--- src/rtl/alu_arbiter.sv ---
// Two-requester round-robin front end for a shared ALU.
// Ports:
//   clk, rst                 clock, async active-high reset
//   reqN_valid/ready         requester handshakes
//   reqN_a/b/op              operands and opcode
//   alu_a/b/op/en, alu_d     shared ALU drive and result
//   rsp_valid/ready/id/data  response handshake
//   busy, done_cnt           status, completions
module alu_arbiter #(
  parameter int CNT_W = 8
) (
  input  logic             clk,
  input  logic             rst,
  input  logic             req0_valid,
  input  logic             req1_valid,
  output logic             req0_ready,
  output logic             req1_ready,
  input  logic [7:0]       req0_a,
  input  logic [7:0]       req0_b,
  input  logic [7:0]       req1_a,
  input  logic [7:0]       req1_b,
  input  logic [3:0]       req0_op,
  input  logic [3:0]       req1_op,
  output logic [7:0]       alu_a,
  output logic [7:0]       alu_b,
  output logic [3:0]       alu_op,
  output logic             alu_en,
  input  logic [15:0]      alu_d,
  output logic             rsp_valid,
  input  logic             rsp_ready,
  output logic             rsp_id,
  output logic [15:0]      rsp_data,
  output logic             busy,
  output logic [CNT_W-1:0] done_cnt
);

  typedef enum logic [1:0] {
    IDLE,
    EXEC,
    RESP
  } state_t;

  state_t state;
  state_t state_nx;

  logic             last;
  logic [7:0]       a_q;
  logic [7:0]       b_q;
  logic [3:0]       op_q;
  logic             id_q;
  logic [15:0]      res_q;
  logic [CNT_W-1:0] cnt_q;

  logic grant;
  logic pick1;

  // Requester 1 wins when it is alone, or on a tie
  // when requester 0 was granted last.
  always_comb begin
    state_nx   = state;
    grant      = 1'b0;
    pick1      = 1'b0;
    req0_ready = 1'b0;
    req1_ready = 1'b0;
    unique case (state)
      IDLE: begin
        if (!rst && (req0_valid || req1_valid)) begin
          pick1      = req1_valid &
                       (~req0_valid | ~last);
          grant      = 1'b1;
          req0_ready = ~pick1;
          req1_ready = pick1;
          state_nx   = EXEC;
        end
      end
      EXEC: begin
        state_nx = RESP;
      end
      RESP: begin
        if (rsp_ready) begin
          state_nx = IDLE;
        end
      end
      default: begin
        state_nx = IDLE;
      end
    endcase
  end

  always_ff @(posedge clk or posedge rst) begin
    if (rst) begin
      state <= IDLE;
      last  <= 1'b1;
      a_q   <= '0;
      b_q   <= '0;
      op_q  <= '0;
      id_q  <= 1'b0;
      res_q <= '0;
      cnt_q <= '0;
    end else begin
      state <= state_nx;
      if (grant) begin
        a_q  <= pick1 ? req1_a : req0_a;
        b_q  <= pick1 ? req1_b : req0_b;
        op_q <= pick1 ? req1_op : req0_op;
        id_q <= pick1;
        last <= pick1;
      end
      if (state == EXEC) begin
        res_q <= alu_d;
      end
      if (state == RESP && rsp_ready) begin
        cnt_q <= cnt_q + CNT_W'(1);
      end
    end
  end

  assign alu_a     = a_q;
  assign alu_b     = b_q;
  assign alu_op    = op_q;
  assign alu_en    = (state == EXEC);
  assign rsp_valid = (state == RESP);
  assign rsp_id    = id_q;
  assign rsp_data  = res_q;
  assign busy      = (state != IDLE);
  assign done_cnt  = cnt_q;

endmodule
--- config.mk ---
export PLATFORM = asap7
export DESIGN_NAME = alu_arbiter
export DESIGN_NICKNAME = d
export VERILOG_FILES = /design/src/rtl/alu_arbiter.sv
export SDC_FILE = /design/constraint.sdc
export NUM_CORES = 1
export LEC_CHECK = 0
export ABC_AREA = 1
export BUFFER_PORTS_ARGS = -buffer_cell BUFx3_ASAP7_75t_R
export CORE_UTILIZATION = 25
export CORNER = BC
export DETAILED_ROUTE_END_ITERATION = 10
export PLACE_DENSITY = 0.53
export REMOVE_ABC_BUFFERS = 1
export SYNTH_ARGS = -nofsm -noshare
export SYNTH_HDL_FRONTEND = slang
export SYNTH_SLANG_ARGS = --single-unit
--- constraint.sdc ---
# times in ps, capacitances in fF
create_clock -name clk -period 160 [get_ports clk]
set_input_delay 8 -clock clk [delete_from_list [all_inputs] [get_ports clk]]
set_output_delay 8 -clock clk [all_outputs]
set_load 5 [all_outputs]
# After elaboration in Yosys (flattened, before gate mapping)
# Index checks and enable logic that the tools add are counted.
# totals
wordCells	37
input_bits	61
out_inout_bits	50
register_bits	48
# op_classes
reduce_logical	7
muxes	12
n_eq_ne	4
n_bitwise	5
n_addsub	1
# ops
operator	n
$mux 8	2
$add 8x1->8 const B	1
$mux 1	6
$pmux 2 s3	1
$mux 2	2
$mux 4	1
$not 1->1	3
$eq 2x1->1 const B	1
$eq 2x2->1 const B	1
$logic_and 1x1->1	2
$logic_not 2->1	1
$ne 2x1->1 const B	1
$ne 2x2->1 const B	1
$reduce_and 2->1	1
$reduce_bool 2->1	1
$and 1x1->1	1
$logic_not 1->1	1
$logic_or 1x1->1	1
$or 1x1->1	1

# Depth between registers and ports, before layout
# Gate-level depths: netlist (run 1).
# logic_depth
word_depth	6
mapped_depth	8
mapped_depth_nobuf	6

# Least setup slack after synthesis (run 1)
# OpenSTA, ideal clock, no wires.
# synth_timing
path_type	input -> register
from	input port rst
to	register a_q[0], in the netlist alu_a[0]
setup_slack_ps	-24.1
arrival_time_ps	169.0
t_required_ps	144.9
path_buffers	2
setup_time_ps	15.1
path_stages	7
path_cell_list	INVx2 -> OAI21x1 -> NOR2x1 -> BUFx6f -> BUFx3 -> OAI21x1 -> OAI21x1
# synth_via
elab_chain_cells	5
word_cells_on_any_way	7
cone_classes	mux (5); reduce/logical (2)
# synth_lines
item	line_no	rtl
from (decl)	13	input logic rst,
$logic_not 1->1 (no source line) (*)	-	
$logic_and 1x1->1 (*)	67	if (!rst && (req0_valid || req1_valid)) begin
$mux 1	67	
$mux 1	65	unique case (state)
$mux 8	103	a_q <= pick1 ? req1_a : req0_a;
to (signal assigned)	103	
to (decl)	47	logic [7:0] a_q;
# Mark *: on every way between the ends. The rest lies on a longest branch, timed or not.
# A chain may end at the register's enable or synchronous reset.

# Worst setup path after layout (run 1)
# layout_timing
from	register state[1]
to	output port req1_ready
# layout_via
elab_chain_cells	2
# layout_lines
item	line_no	rtl
from (decl)	43	state_t state;
from (signal assigned)	101	state <= state_nx;
$logic_not 2->1	65	
$mux 1	65	
to (decl)	17	output logic req1_ready,
# Every way passes these cells.

==> results of run 1 <==
worst max-delay path by stage:
stage,startpoint,endpoint
after floorplan,rst,alu_a[0]
final,state[1],req1_ready
after CTS,state[1],req1_ready
after detailed placement,state[0],done_cnt[3]
after global placement,state[0],done_cnt[3]
after global routing,state[1],req1_ready
through the flow:
step	std cells	util	setup TNS, ps	worst slack [ps]	total power [mW]
after floorplan	290	-	-2952	-102	1.78
after global placement	503	0.357	-2.87	-2.87	2.25
after detailed placement	503	0.357	-4.66	-4.66	2.25
after CTS	622	0.426	-96.4	-11.1	2.63
after global routing	689	0.461	-207	-16.6	2.75
final	689	0.461	-89.2	-9.53	2.65
state kept, by name, summed over array words and instances (netlist names):
| register | flops |
|---|---|
| alu_a | 8 |
| alu_b | 8 |
| alu_op | 4 |
| done_cnt | 8 |
| last | 1 |
| rsp_data | 16 |
| rsp_id | 1 |
| state | 2 |
power by group:
part / switching (mW) / internal (mW)
registers: 0.147 / 0.715
logic: 0.814 / 0.694
clock network: 0.151 / 0.129
critical path, stage by stage (launching register included):
cell and delay, ps:
DFFASRHQNx1 54, NAND2x2 16, NOR2x2 12, AND2x6 19, BUFx6f 14
cells by family after synthesis:
logic type	count (synthesis)	share of synthesized area
AND/OR/NAND/NOR	82	0.208
buffers and inverters	62	0.101
AO/OA/AOI/OAI	53	0.159
flip-flops	48	0.505
XOR/XNOR	6	0.0267
other	1	0.00121
Yosys cell counts, types with 2 or more instances:
library cell	instances	area [sq um]
BUFx6f	2	0.292
BUFx2	3	0.219
BUFx12f	2	0.525
NAND3x1	2	0.321
AND2x4	2	0.292
INVx1	50	2.19
OAI21x1	12	1.40
NAND2x1	29	2.54
AND2x2	5	0.437
NOR2x1	42	3.67
INVx2	2	0.117
DFFASRHQNx1	48	18.2
OAI22x1	6	0.875
AOI21x1	13	1.52
XOR2x2	6	0.962
AO21x1	22	1.92
per-layer routing:
metal	part of all wire	wire (microns)	global-route usage
M3	0.51	498	0.120
M5	0.063	61	0.0233
M2	0.34	329	0.105
M4	0.084	82	0.0303
M7	0	0	0
M6	0	0	0
placed cells by master, fill, tap and decap left out:
cell / count
AOI21x1: 13
NOR2x1: 39
BUFx4f: 2
DFFASRHQNx1: 48
OAI22x1: 6
TIEHIx1: 48
XOR2x2: 6
BUFx4: 5
AND2x2: 4
BUFx2: 173
AND2x6: 2
AO21x1: 22
NAND2x2: 2
AND2x4: 1
INVx3: 1
BUFx12: 1
INVx4: 1
INVx2: 4
AND3x1: 1
BUFx3: 121
OAI21x1: 12
NAND3x2: 1
INVx1: 48
NAND3x1: 1
BUFx6f: 8
NOR2x2: 3
NAND2x1: 28
repair_timing:
action | 4_1_cts | 5_1_grt
resized for setup | 17 | 3
pin swaps | 6 | 3
endpoints found under the setup margin | 12 | 30
setup buffers | 7 | 0
hold endpoints to repair | 62 | 36
hold buffers | 105 | 66
gates cloned | 0 | 1
area by class of cell:
| cell class | count | area, sq um | share of cell area |
|---|---|---|---|
| timing repair buffer | 303 | 24.5 | 0.375 |
| multi-input combinational | 141 | 14.7 | 0.224 |
| tap | 88 | 2.57 | 0.0393 |
| clock inverter | 1 | 0.0729 | 0.00112 |
| clock buffer | 7 | 0.816 | 0.0125 |
| tie | 48 | 2.10 | 0.0321 |
| sequential | 48 | 18.2 | 0.278 |
| inverter | 53 | 2.42 | 0.0370 |
==> insert_results.sql, run 1 <==
INSERT INTO impl_metrics (metric_group, metric, value, unit) VALUES
('timing', 'drv_slew', '0', ''),
('clocking', 'clock_path_buffers', '2', ''),
('run_status', 'status', 'finished with violations', ''),
('placed_design', 'portBuffers', '110', ''),
('die', 'die_area', '196', 'sq um'),
('final_layout', 'finalInstanceArea', '65.3', 'sq um'),
('final_layout', 'diodes', '0', ''),
('yosys', 'yosys_most_used_dff', 'DFFASRHQNx1', ''),
('power_and_ir_drop', 'vdd.ir_drop.worst', '7.44', 'mV'),
('worst_setup_path', 'r2r_setup_slack', '-6', 'ps'),
('routing', 'wl_per_cell', '1.41', 'microns'),
('worst_setup_path', 'timing.setup.critical_path_class', 'flip-flop to primary output', ''),
('timing', 'final.period_utilization', '1.06', ''),
('placed_design', 'place_congestion', '0.532', ''),
('worst_setup_path', 'reg2reg_path_depth', '6', ''),
('final_layout', 'layout-drive-gt1-share', '0.557', ''),
('hold_path', 'worstHoldPathCells', '5', ''),
('yosys', 'ys_seq_elements', '48', ''),
('timing', 'finalSetupViolCount', '17', ''),
('worst_setup_path', 'critical_path_arrival', '162', 'ps'),
('hold_path', 'timing.hold.worst_endpoint', 'state[1]', ''),
('yosys', 'syn_avg_cell_area', '0.143', 'sq um'),
('timing', 'grt_setup_unrepaired', 'true', ''),
('worst_setup_path', 'worst_setup_path_start_kind', 'flip-flop', ''),
('worst_setup_path', 'worstReg2RegEnd', 'alu_b[1]', ''),
('timing', 'final_period_minus_worst_setup_slack', '170', 'ps'),
('worst_setup_path', 'r2r-start', 'state[1]', ''),
('routing', 'tritonroute_pass_1_iters', '2', ''),
('grt', 'grt_start_max_net_pins', '49', ''),
('placed_design', 'place_area', '50.7', 'sq um'),
('timing', 'finClkSkew', '3.16', 'ps'),
('grt', 'groute.usage.overall', '0.0570', ''),
('final_layout', 'nNetsFinal', '661', ''),
('routing', 'drc_errors', '0', ''),
('timing', 'hold_slack', '4.30', 'ps'),
('clocking', 'clkTransAtPathRegs', '21', 'ps'),
('die', 'die_width', '14.0', 'microns'),
('worst_setup_path', 'crit_path_end_kind', 'primary output', ''),
('clocking', 'cts.sinks', '48', ''),
('grt', 'grt_pass1_vias', '3243', ''),
('final_layout', 'filler_cell_count', '713', ''),
('routing', 'via_count', '3400', ''),
('die', 'io_pins', '111', ''),
('routing', 'ant_nets', '0', ''),
('hold_path', 'hp-class', 'input pin to flip-flop', ''),
('clocking', 'clk_root_buffer_cell', 'BUFx4', ''),
('grt', 'grt_pass1_wl', '1430', 'microns'),
('timing', 'post-route-worst-setup-slack', '-9.53', 'ps'),
('placed_design', 'dp_hpwl', '623', 'microns'),
('grt', 'overflow', '0', ''),
('yosys', 'netlist_area', '36.0', 'sq um'),
('timing', 'max_clock_freq', '5900', 'MHz'),
('clocking', 'cts_tree', 'done', ''),
('routing', 'viasPerCell', '4.93', ''),
('power_and_ir_drop', 'power.static_leakage', '34.3', 'nW'),
('yosys', 'async_reset_ff_frac', '1.00', ''),
('hold_path', 'hold_path.startpoint', 'rsp_ready', ''),
('run_status', 'violated_checks', 'setup timing', ''),
('yosys', 'yosys_warnings', '1', ''),
('yosys', 'post_synthesis_cell_count', '252', ''),
('routing', 'drt_iter0_markers', '54', ''),
('clocking', 'clk_latency', '45', 'ps'),
('clocking', 'clock_tree.htree_level_count', '2', ''),
('yosys', 'synth_cell_type_count', '22', ''),
('power_and_ir_drop', 'cellPowerDensity', '40500', 'nW/um^2'),
('timing', 'finalHoldViolCount', '0', ''),
('timing', 'tightestPinTransition', '110', 'ps'),
('die', 'row_count', '44', ''),
('die', 'floorplan.initialDensity', '0.254', ''),
('yosys', 'synth.yosys.seq_area_share', '0.505', ''),
('final_layout', 'areaGrowthSynthToFinish', '81.3', '%'),
('routing', 'route.final.wire_length', '973', 'microns'),
('worst_setup_path', 'cp.required', '152', 'ps'),
('flow_run', 'cap_violations', '0', ''),
('timing', 'maxSlewHeadroom', '0.657', ''),
('worst_setup_path', 'critPathMaxFanout', '4', ''),
('die', 'die_y', '14.0', 'microns'),
('clocking', 'cts-buffers-inserted', '5', ''),
('die', 'fp.coreArea', '142', 'sq um');
Power figures use the tool's default switching activity.
==> run 2: changes to the inputs <==
--- a/config.mk
+++ b/config.mk
@@ -5,12 +5,11 @@
 export SDC_FILE = /design/constraint.sdc
 export NUM_CORES = 1
 export LEC_CHECK = 0
-export ABC_AREA = 1
 export BUFFER_PORTS_ARGS = -buffer_cell BUFx3_ASAP7_75t_R
 export CORE_UTILIZATION = 25
 export CORNER = BC
 export DETAILED_ROUTE_END_ITERATION = 10
-export PLACE_DENSITY = 0.53
+export PLACE_DENSITY = 0.54
 export REMOVE_ABC_BUFFERS = 1
 export SYNTH_ARGS = -nofsm -noshare
 export SYNTH_HDL_FRONTEND = slang
==> run 2 against run 1 <==
  * The run still ends with setup timing unresolved
  * Routed wire length up 0.62%
  * Critical endpoint unchanged
  * Die area down 11%
  * Count of clock-buffer cells in the layout unchanged
  * Worst hold slack worse by 2.5 ps
==> insert_results.sql, run 2 <==
INSERT INTO impl_metrics (metric_group, metric, value, unit) VALUES
('yosys', 'syn_avg_cell_area', '0.164', 'sq um'),
('final_layout', 'mostFrequentLayoutCell', 'BUFx2', ''),
('grt', 'groute.usage.overall', '0.0654', ''),
('worst_setup_path', 'cp.buffers_inverters', '2', ''),
('die', 'io_pins', '111', ''),
('yosys', 'netlist_area', '31.2', 'sq um'),
('die', 'fp.coreArea', '123', 'sq um'),
('grt', 'grt_start_max_net_pins', '20', ''),
('clocking', 'clk_latency', '43', 'ps'),
('routing', 'via_count', '3210', ''),
('routing', 'tritonroute_pass_1_iters', '4', ''),
('worst_setup_path', 'critical_path_arrival', '180', 'ps'),
('clocking', 'clock_tree.htree_level_count', '2', ''),
('yosys', 'yosys_warnings', '1', ''),
('worst_setup_path', 'critPathSlowestCell', 'DFFASRHQNx1', ''),
('worst_setup_path', 'critPathMostFrequentCell', 'BUFx6f', ''),
('final_layout', 'areaGrowthSynthToFinish', '89.3', '%'),
('power_and_ir_drop', 'power.total', '2.74', 'mW'),
('final_layout', 'final_core_utilization', '0.480', ''),
('power_and_ir_drop', 'vdd.ir_drop.worst', '19.6', 'mV'),
('worst_setup_path', 'reg2reg_path_depth', '5', ''),
('placed_design', 'dp_hpwl', '631', 'microns'),
('final_layout', 'stdcell_count', '588', ''),
('die', 'die_y', '13.2', 'microns'),
('timing', 'finalSetupViolCount', '47', ''),
('timing', 'drv_slew', '0', ''),
('timing', 'max_clock_freq', '5310', 'MHz'),
('die', 'die_area', '174', 'sq um'),
('worst_setup_path', 'worstReg2RegEnd', 'done_cnt[7]', ''),
('routing', 'viasPerCell', '5.46', ''),
('timing', 'hold_slack', '1.80', 'ps'),
('grt', 'grt_pass1_wl', '1470', 'microns'),
('worst_setup_path', 'crit_path_cell_count', '5', ''),
('grt', 'grt_pass1_vias', '3050', ''),
('timing', 'final.period_utilization', '1.18', ''),
('flow_run', 'cap_violations', '0', ''),
('routing', 'drt_iter0_markers', '53', ''),
('yosys', 'post_synthesis_cell_count', '191', ''),
('grt', 'overflow', '0', ''),
('clocking', 'clkTransAtPathRegs', '20', 'ps'),
('routing', 'drc_errors', '0', ''),
('worst_setup_path', 'crit_path_end_kind', 'primary output', ''),
('yosys', 'yosys-top-cells-count', '51 x INVx1, 48 x DFFASRHQNx1, 20 x AO222x2', ''),
('worst_setup_path', 'r2r_setup_slack', '-17', 'ps'),
('placed_design', 'place_congestion', '0.532', ''),
('run_status', 'violated_checks', 'setup timing', ''),
('clocking', 'cts.sinks', '48', ''),
('yosys', 'ys_seq_elements', '48', ''),
('die', 'row_count', '41', ''),
('final_layout', 'layout-drive-gt1-share', '0.652', ''),
('routing', 'ant_nets', '0', ''),
('timing', 'tightestPinTransition', '99.3', 'ps'),
('placed_design', 'dp_cells', '438', ''),
('hold_path', 'worstHoldPathCells', '4', ''),
('final_layout', 'nNetsFinal', '567', ''),
('final_layout', 'sequential_cell_area', '18.2', 'sq um'),
('worst_setup_path', 'critPathMaxFanout', '3', ''),
('placed_design', 'place_worst_setup_slack', '-5.35', 'ps'),
('die', 'die_width', '13.2', 'microns'),
('final_layout', 'footprint_of_the_multi_input_gates', '10.1', 'sq um'),
('routing', 'route.final.wire_length', '979', 'microns'),
('worst_setup_path', 'max_stage_delay', '51', 'ps'),
('final_layout', 'largest_register_ffs', '16', ''),
('clocking', 'cts_tree', 'done', ''),
('timing', 'finalHoldViolCount', '0', ''),
('worst_setup_path', 'timing.setup.critical_path_class', 'flip-flop to primary output', ''),
('clocking', 'clock_path_buffers', '2', ''),
('power_and_ir_drop', 'cellPowerDensity', '46300', 'nW/um^2'),
('timing', 'maxSlewHeadroom', '0.690', ''),
('hold_path', 'hp-class', 'input pin to flip-flop', ''),
('yosys', 'yosys_most_used_dff', 'DFFASRHQNx1', ''),
('clocking', 'clk_root_buffer_cell', 'BUFx4', ''),
('worst_setup_path', 'worst_setup_path_start_kind', 'flip-flop', ''),
('worst_setup_path', 'cp.required', '152', 'ps'),
('final_layout', 'filler_cell_count', '601', ''),
('final_layout', 'diodes', '0', ''),
('power_and_ir_drop', 'power.static_leakage', '31.3', 'nW'),
('placed_design', 'place_area', '46.6', 'sq um'),
('final_layout', 'finalInstanceArea', '59.1', 'sq um'),
('yosys', 'synth.yosys.seq_area_share', '0.582', ''),
('timing', 'grt_setup_unrepaired', 'true', ''),
('timing', 'post-route-worst-setup-slack', '-28.3', 'ps'),
('worst_setup_path', 'worst_setup_path_endpoint', 'req1_ready', ''),
('timing', 'final_period_minus_worst_setup_slack', '188', 'ps'),
('yosys', 'async_reset_ff_frac', '1.00', ''),
('worst_setup_path', 'path_delay_family', 'flip-flops', ''),
('yosys', 'yosys-top-cells-area', 'DFFASRHQNx1 58%, AO222x2 11%, INVx1 7.1%', ''),
('timing', 'totalNegativeSetupSlack', '-394', 'ps'),
('clocking', 'cts-buffers-inserted', '5', ''),
('worst_setup_path', 'r2r-start', 'state[1]', ''),
('worst_setup_path', 'cp_cell_sequence', 'NAND2x2 -> NOR2x2 -> OA211x2 -> BUFx6f -> BUFx6f', ''),
('run_status', 'status', 'finished with violations', ''),
('yosys', 'synth_cell_type_count', '26', ''),
('worst_setup_path', 'origin_of_the_worst_setup_path', 'state[0]', ''),
('yosys', 'yosys.cell_count.top_type', 'INVx1', ''),
('timing', 'finClkSkew', '2.87', 'ps'),
('yosys', 'synth_top_cell_area_share', '0.582', ''),
('final_layout', 'most_used_cells_in_the_layout_excluding_fill_and_tap_cells', '134 x BUFx2, 119 x BUFx3, 49 x INVx1', ''),
('placed_design', 'portBuffers', '110', ''),
('routing', 'wl_per_cell', '1.66', 'microns'),
('yosys', 'synth_top_area_cell', 'DFFASRHQNx1', ''),
('die', 'floorplan.initialDensity', '0.254', '');
-- run 2: cell count changes in the layout (fill, tap and decap cells not counted), moves of 11 or more --
cell,delta
AO222x2,+20
AOI21x1,-11
BUFx2,-39
NAND2x1,-27
NOR2x1,-38
OA21x2,+16
-- run 2: area by class of cell --
type,count,share of cell area
timing repair buffer,271,0.392
tie,48,0.0355
inverter,52,0.0392
tap,82,0.0404
sequential,48,0.308
clock buffer,7,0.0138
multi-input combinational,80,0.171
-- run 2: tightest hold or removal path: stages --
cell    delay, ps
BUFx2          11
BUFx3          11
BUFx2          12
OA21x2         16
-- run 2: cell families after synthesis --
| family | Yosys count | synth area share |
|---|---|---|
| buffers and inverters | 62 | 0.0980 |
| AO/OA/AOI/OAI | 58 | 0.231 |
| flip-flops | 48 | 0.582 |
| AND/OR/NAND/NOR | 15 | 0.0504 |
| XOR/XNOR | 7 | 0.0373 |
| other | 1 | 0.00140 |
-- run 2: what timing repair did --
action / 4_1_cts / 5_1_grt
setup buffers: 10 / 2
hold buffers: 102 / 30
cloned: 2 / 1
setup endpoints to repair: 30 / 46
hold endpoints to repair: 52 / 20
pin swaps: 13 / 13
gates resized for setup: 20 / 15
-- run 2: worst min path at each step --
stage                     from           to  slack, ps
finish                alu_d[3]  rsp_data[3]          2
global route         req1_a[6]     alu_a[6]        0.2
CTS                 req0_op[3]    alu_op[3]        -21
detailed placement    alu_d[0]  rsp_data[0]         24
global placement      alu_d[0]  rsp_data[0]         24
floorplan             alu_d[0]  rsp_data[0]         13
-- run 2: power by group --
part	internal (mW)	leakage, nW	total, mW	switching, mW
Sequential	0.763	5.68	0.857	0.0945
Clock	0.125	0.652	0.264	0.139
Combinational	0.805	25.0	1.62	0.811
-- run 2: routing by layer --
metal	routed length, microns	global-route usage
M2	340	0.127
M3	482	0.136
M4	125	0.0402
M5	31	0.0176
M6	0	0
M7	0	0
==> run 3: changes to the inputs <==
--- a/config.mk
+++ b/config.mk
@@ -5,12 +5,16 @@
 export SDC_FILE = /design/constraint.sdc
 export NUM_CORES = 1
 export LEC_CHECK = 0
+export ABC_AREA = 1
 export BUFFER_PORTS_ARGS = -buffer_cell BUFx3_ASAP7_75t_R
+export CELL_PAD_IN_SITES_DETAIL_PLACEMENT = 0
+export CELL_PAD_IN_SITES_GLOBAL_PLACEMENT = 1
 export CORE_UTILIZATION = 25
 export CORNER = BC
 export DETAILED_ROUTE_END_ITERATION = 10
-export PLACE_DENSITY = 0.54
+export PLACE_DENSITY = 0.64
 export REMOVE_ABC_BUFFERS = 1
+export SLEW_MARGIN = 25
 export SYNTH_ARGS = -nofsm -noshare
 export SYNTH_HDL_FRONTEND = slang
 export SYNTH_SLANG_ARGS = --single-unit
==> run 3 against run 2 <==
  * The flow still finishes with violations (setup timing)
  * Critical path depth rose by 3
  * Global-route usage fell by 0.81 points
  * Utilization fell by 0.94 points
  * Clock skew fell by 0.068 ps
  * Via count rose by 6.0%
  * Critical endpoint is now rsp_data[13]
  * Largest power group unchanged
==> insert_results.sql, run 3 (synthesis results as in run 1) <==
INSERT INTO impl_metrics (metric_group, metric, value, unit) VALUES
('power_and_ir_drop', 'cellPowerDensity', '40700', 'nW/um^2'),
('clocking', 'clock_tree.htree_level_count', '2', ''),
('timing', 'maxSlewHeadroom', '0.613', ''),
('routing', 'drt_iter0_markers', '19', ''),
('final_layout', 'areaGrowthSynthToFinish', '85.2', '%'),
('clocking', 'cts-buffers-inserted', '5', ''),
('placed_design', 'place_congestion', '0.539', ''),
('timing', 'grt_setup_unrepaired', 'true', ''),
('routing', 'wl_per_cell', '1.36', 'microns'),
('grt', 'grt_start_max_net_pins', '49', ''),
('power_and_ir_drop', 'power.static_leakage', '35.8', 'nW'),
('routing', 'ant_nets', '0', ''),
('timing', 'final_period_minus_worst_setup_slack', '173', 'ps'),
('timing', 'post-route-worst-setup-slack', '-13.1', 'ps'),
('placed_design', 'portBuffers', '110', ''),
('routing', 'tritonroute_pass_1_iters', '4', ''),
('worst_setup_path', 'worst_setup_path_start_kind', 'flip-flop', ''),
('worst_setup_path', 'critPathMaxFanout', '8', ''),
('timing', 'finalHoldViolCount', '0', ''),
('die', 'floorplan.initialDensity', '0.254', ''),
('final_layout', 'most_used_cells_in_the_layout_excluding_fill_and_tap_cells', '172 x BUFx2, 119 x BUFx3, 48 x INVx1, 48 x DFFASRHQNx1, 48 x TIEHIx1', ''),
('routing', 'drc_errors', '0', ''),
('timing', 'finalSetupViolCount', '21', ''),
('final_layout', 'nNetsFinal', '664', ''),
('routing', 'route.final.wire_length', '943', 'microns'),
('die', 'row_count', '44', ''),
('final_layout', 'mostFrequentLayoutCell', 'BUFx2', ''),
('run_status', 'violated_checks', 'setup timing', ''),
('final_layout', 'layout-drive-gt1-share', '0.578', ''),
('routing', 'via_count', '3402', ''),
('clocking', 'cts.sinks', '48', ''),
('run_status', 'status', 'finished with violations', ''),
('die', 'io_pins', '111', ''),
('timing', 'max_clock_freq', '5780', 'MHz'),
('die', 'die_y', '14.0', 'microns'),
('grt', 'overflow', '0', ''),
('clocking', 'clk_latency', '44', 'ps'),
('timing', 'totalNegativeSetupSlack', '-169', 'ps'),
('final_layout', 'final_core_utilization', '0.471', ''),
('clocking', 'clk_root_buffer_cell', 'BUFx4', ''),
('die', 'die_area', '196', 'sq um'),
('routing', 'viasPerCell', '4.92', ''),
('timing', 'hold_slack', '2.08', 'ps'),
('grt', 'groute.usage.overall', '0.0573', ''),
('die', 'fp.coreArea', '142', 'sq um'),
('clocking', 'clock_path_buffers', '2', ''),
('timing', 'final.period_utilization', '1.08', ''),
('hold_path', 'hp-class', 'input pin to flip-flop', ''),
('timing', 'drv_slew', '0', ''),
('worst_setup_path', 'timing.setup.critical_path_class', 'flip-flop to flip-flop', ''),
('grt', 'grt_pass1_wl', '1420', 'microns'),
('timing', 'tightestPinTransition', '124', 'ps'),
('final_layout', 'diodes', '0', ''),
('timing', 'finClkSkew', '2.80', 'ps'),
('grt', 'grt_pass1_vias', '3391', ''),
('worst_setup_path', 'critical_path_arrival', '204', 'ps'),
('clocking', 'clkTransAtPathRegs', '21', 'ps'),
('die', 'die_width', '14.0', 'microns'),
('worst_setup_path', 'crit_path_end_kind', 'flip-flop', ''),
('clocking', 'cts_tree', 'done', ''),
('final_layout', 'largest_register_ffs', '16', ''),
('flow_run', 'cap_violations', '0', ''),
('placed_design', 'dp_hpwl', '619', 'microns'),
('worst_setup_path', 'cp.required', '191', 'ps'),
('power_and_ir_drop', 'vdd.ir_drop.worst', '8.57', 'mV');
==> run 3: cell types whose count changed in the layout (fill, tap and decap cells not counted), sizes merged, moves of 11 or more <==
cell / change
AO222: -20
NOR2: +40
OA21: -16
BUF: +35
AOI21: +11
NAND2: +27
==> run 3: worst max-delay path: stages (launching register included) <==
cell and delay, ps:
DFFASRHQNx1 50, BUFx3 18, BUFx6f 12, NOR2x2 9
BUFx3 16, BUFx6f 13, BUFx12f 16, NOR2x2 7
AO21x1 12
==> run 3: path summary, 6_finish.rpt <==
check                      startpoint            to  slack (ps)  cells past startpoint
max                          state[0]  rsp_data[13]         -13                      8
min                        req1_valid      state[0]           2                      4
max reg2reg                  state[0]  rsp_data[13]         -13                      8
min reg2reg                  alu_a[2]      alu_a[2]          40                      1
max in group asynchronous         rst          last         113                      4
min in group asynchronous         rst  rsp_data[11]           3                      4
==> run 3: timing repair <==
action | in CTS | in global routing
gates cloned | 0 | 2
endpoints found under the hold margin | 69 | 36
gates resized for setup | 22 | 21
hold buffers | 105 | 66
setup buffers | 7 | 1
pin swaps | 5 | 2
setup endpoints to repair | 19 | 39
==> run 3: final cells by class <==
| class | instances | area [sq um] |
|---|---|---|
| clock inverter | 1 | 0.0729 |
| tie | 48 | 2.10 |
| multi-input combinational | 141 | 15.2 |
| tap | 88 | 2.57 |
| clock buffer | 7 | 0.816 |
| timing repair buffer | 306 | 25.3 |
| sequential | 48 | 18.2 |
| fill | 694 | 75.0 |
| inverter | 53 | 2.42 |
==> run 3: power by group <==
| part | leakage [nW] | switching [mW] | total, mW | internal (mW) |
|---|---|---|---|---|
| clock network | 0.701 | 0.149 | 0.277 | 0.129 |
| logic | 29.6 | 0.823 | 1.56 | 0.735 |
| registers | 5.47 | 0.166 | 0.881 | 0.715 |
| total | 35.8 | 1.14 | 2.72 | 1.58 |
==> run 3: routing by layer <==
layer,up-vias,routed length (microns),track usage
M5,0,63,0.0331
M2,1758,315,0.103
M1,1407,-,-
M6,0,0,0
M3,166,485,0.117
M7,-,0,0
M4,71,79,0.0285
==> run 3: metrics by stage <==
| step | setup slack (ps) | area (sq um) | total power [mW] | cells |
|---|---|---|---|---|
| after global routing | -17.8 | 66.7 | 2.82 | 692 |
| after floorplan | -102 | 36.9 | 1.78 | 290 |
| after detailed placement | -3.15 | 50.5 | 2.25 | 503 |
| after global placement | -0.908 | 50.5 | 2.24 | 503 |
| after CTS | -14.5 | 60.7 | 2.64 | 623 |
| final | -13.1 | 66.7 | 2.72 | 692 |
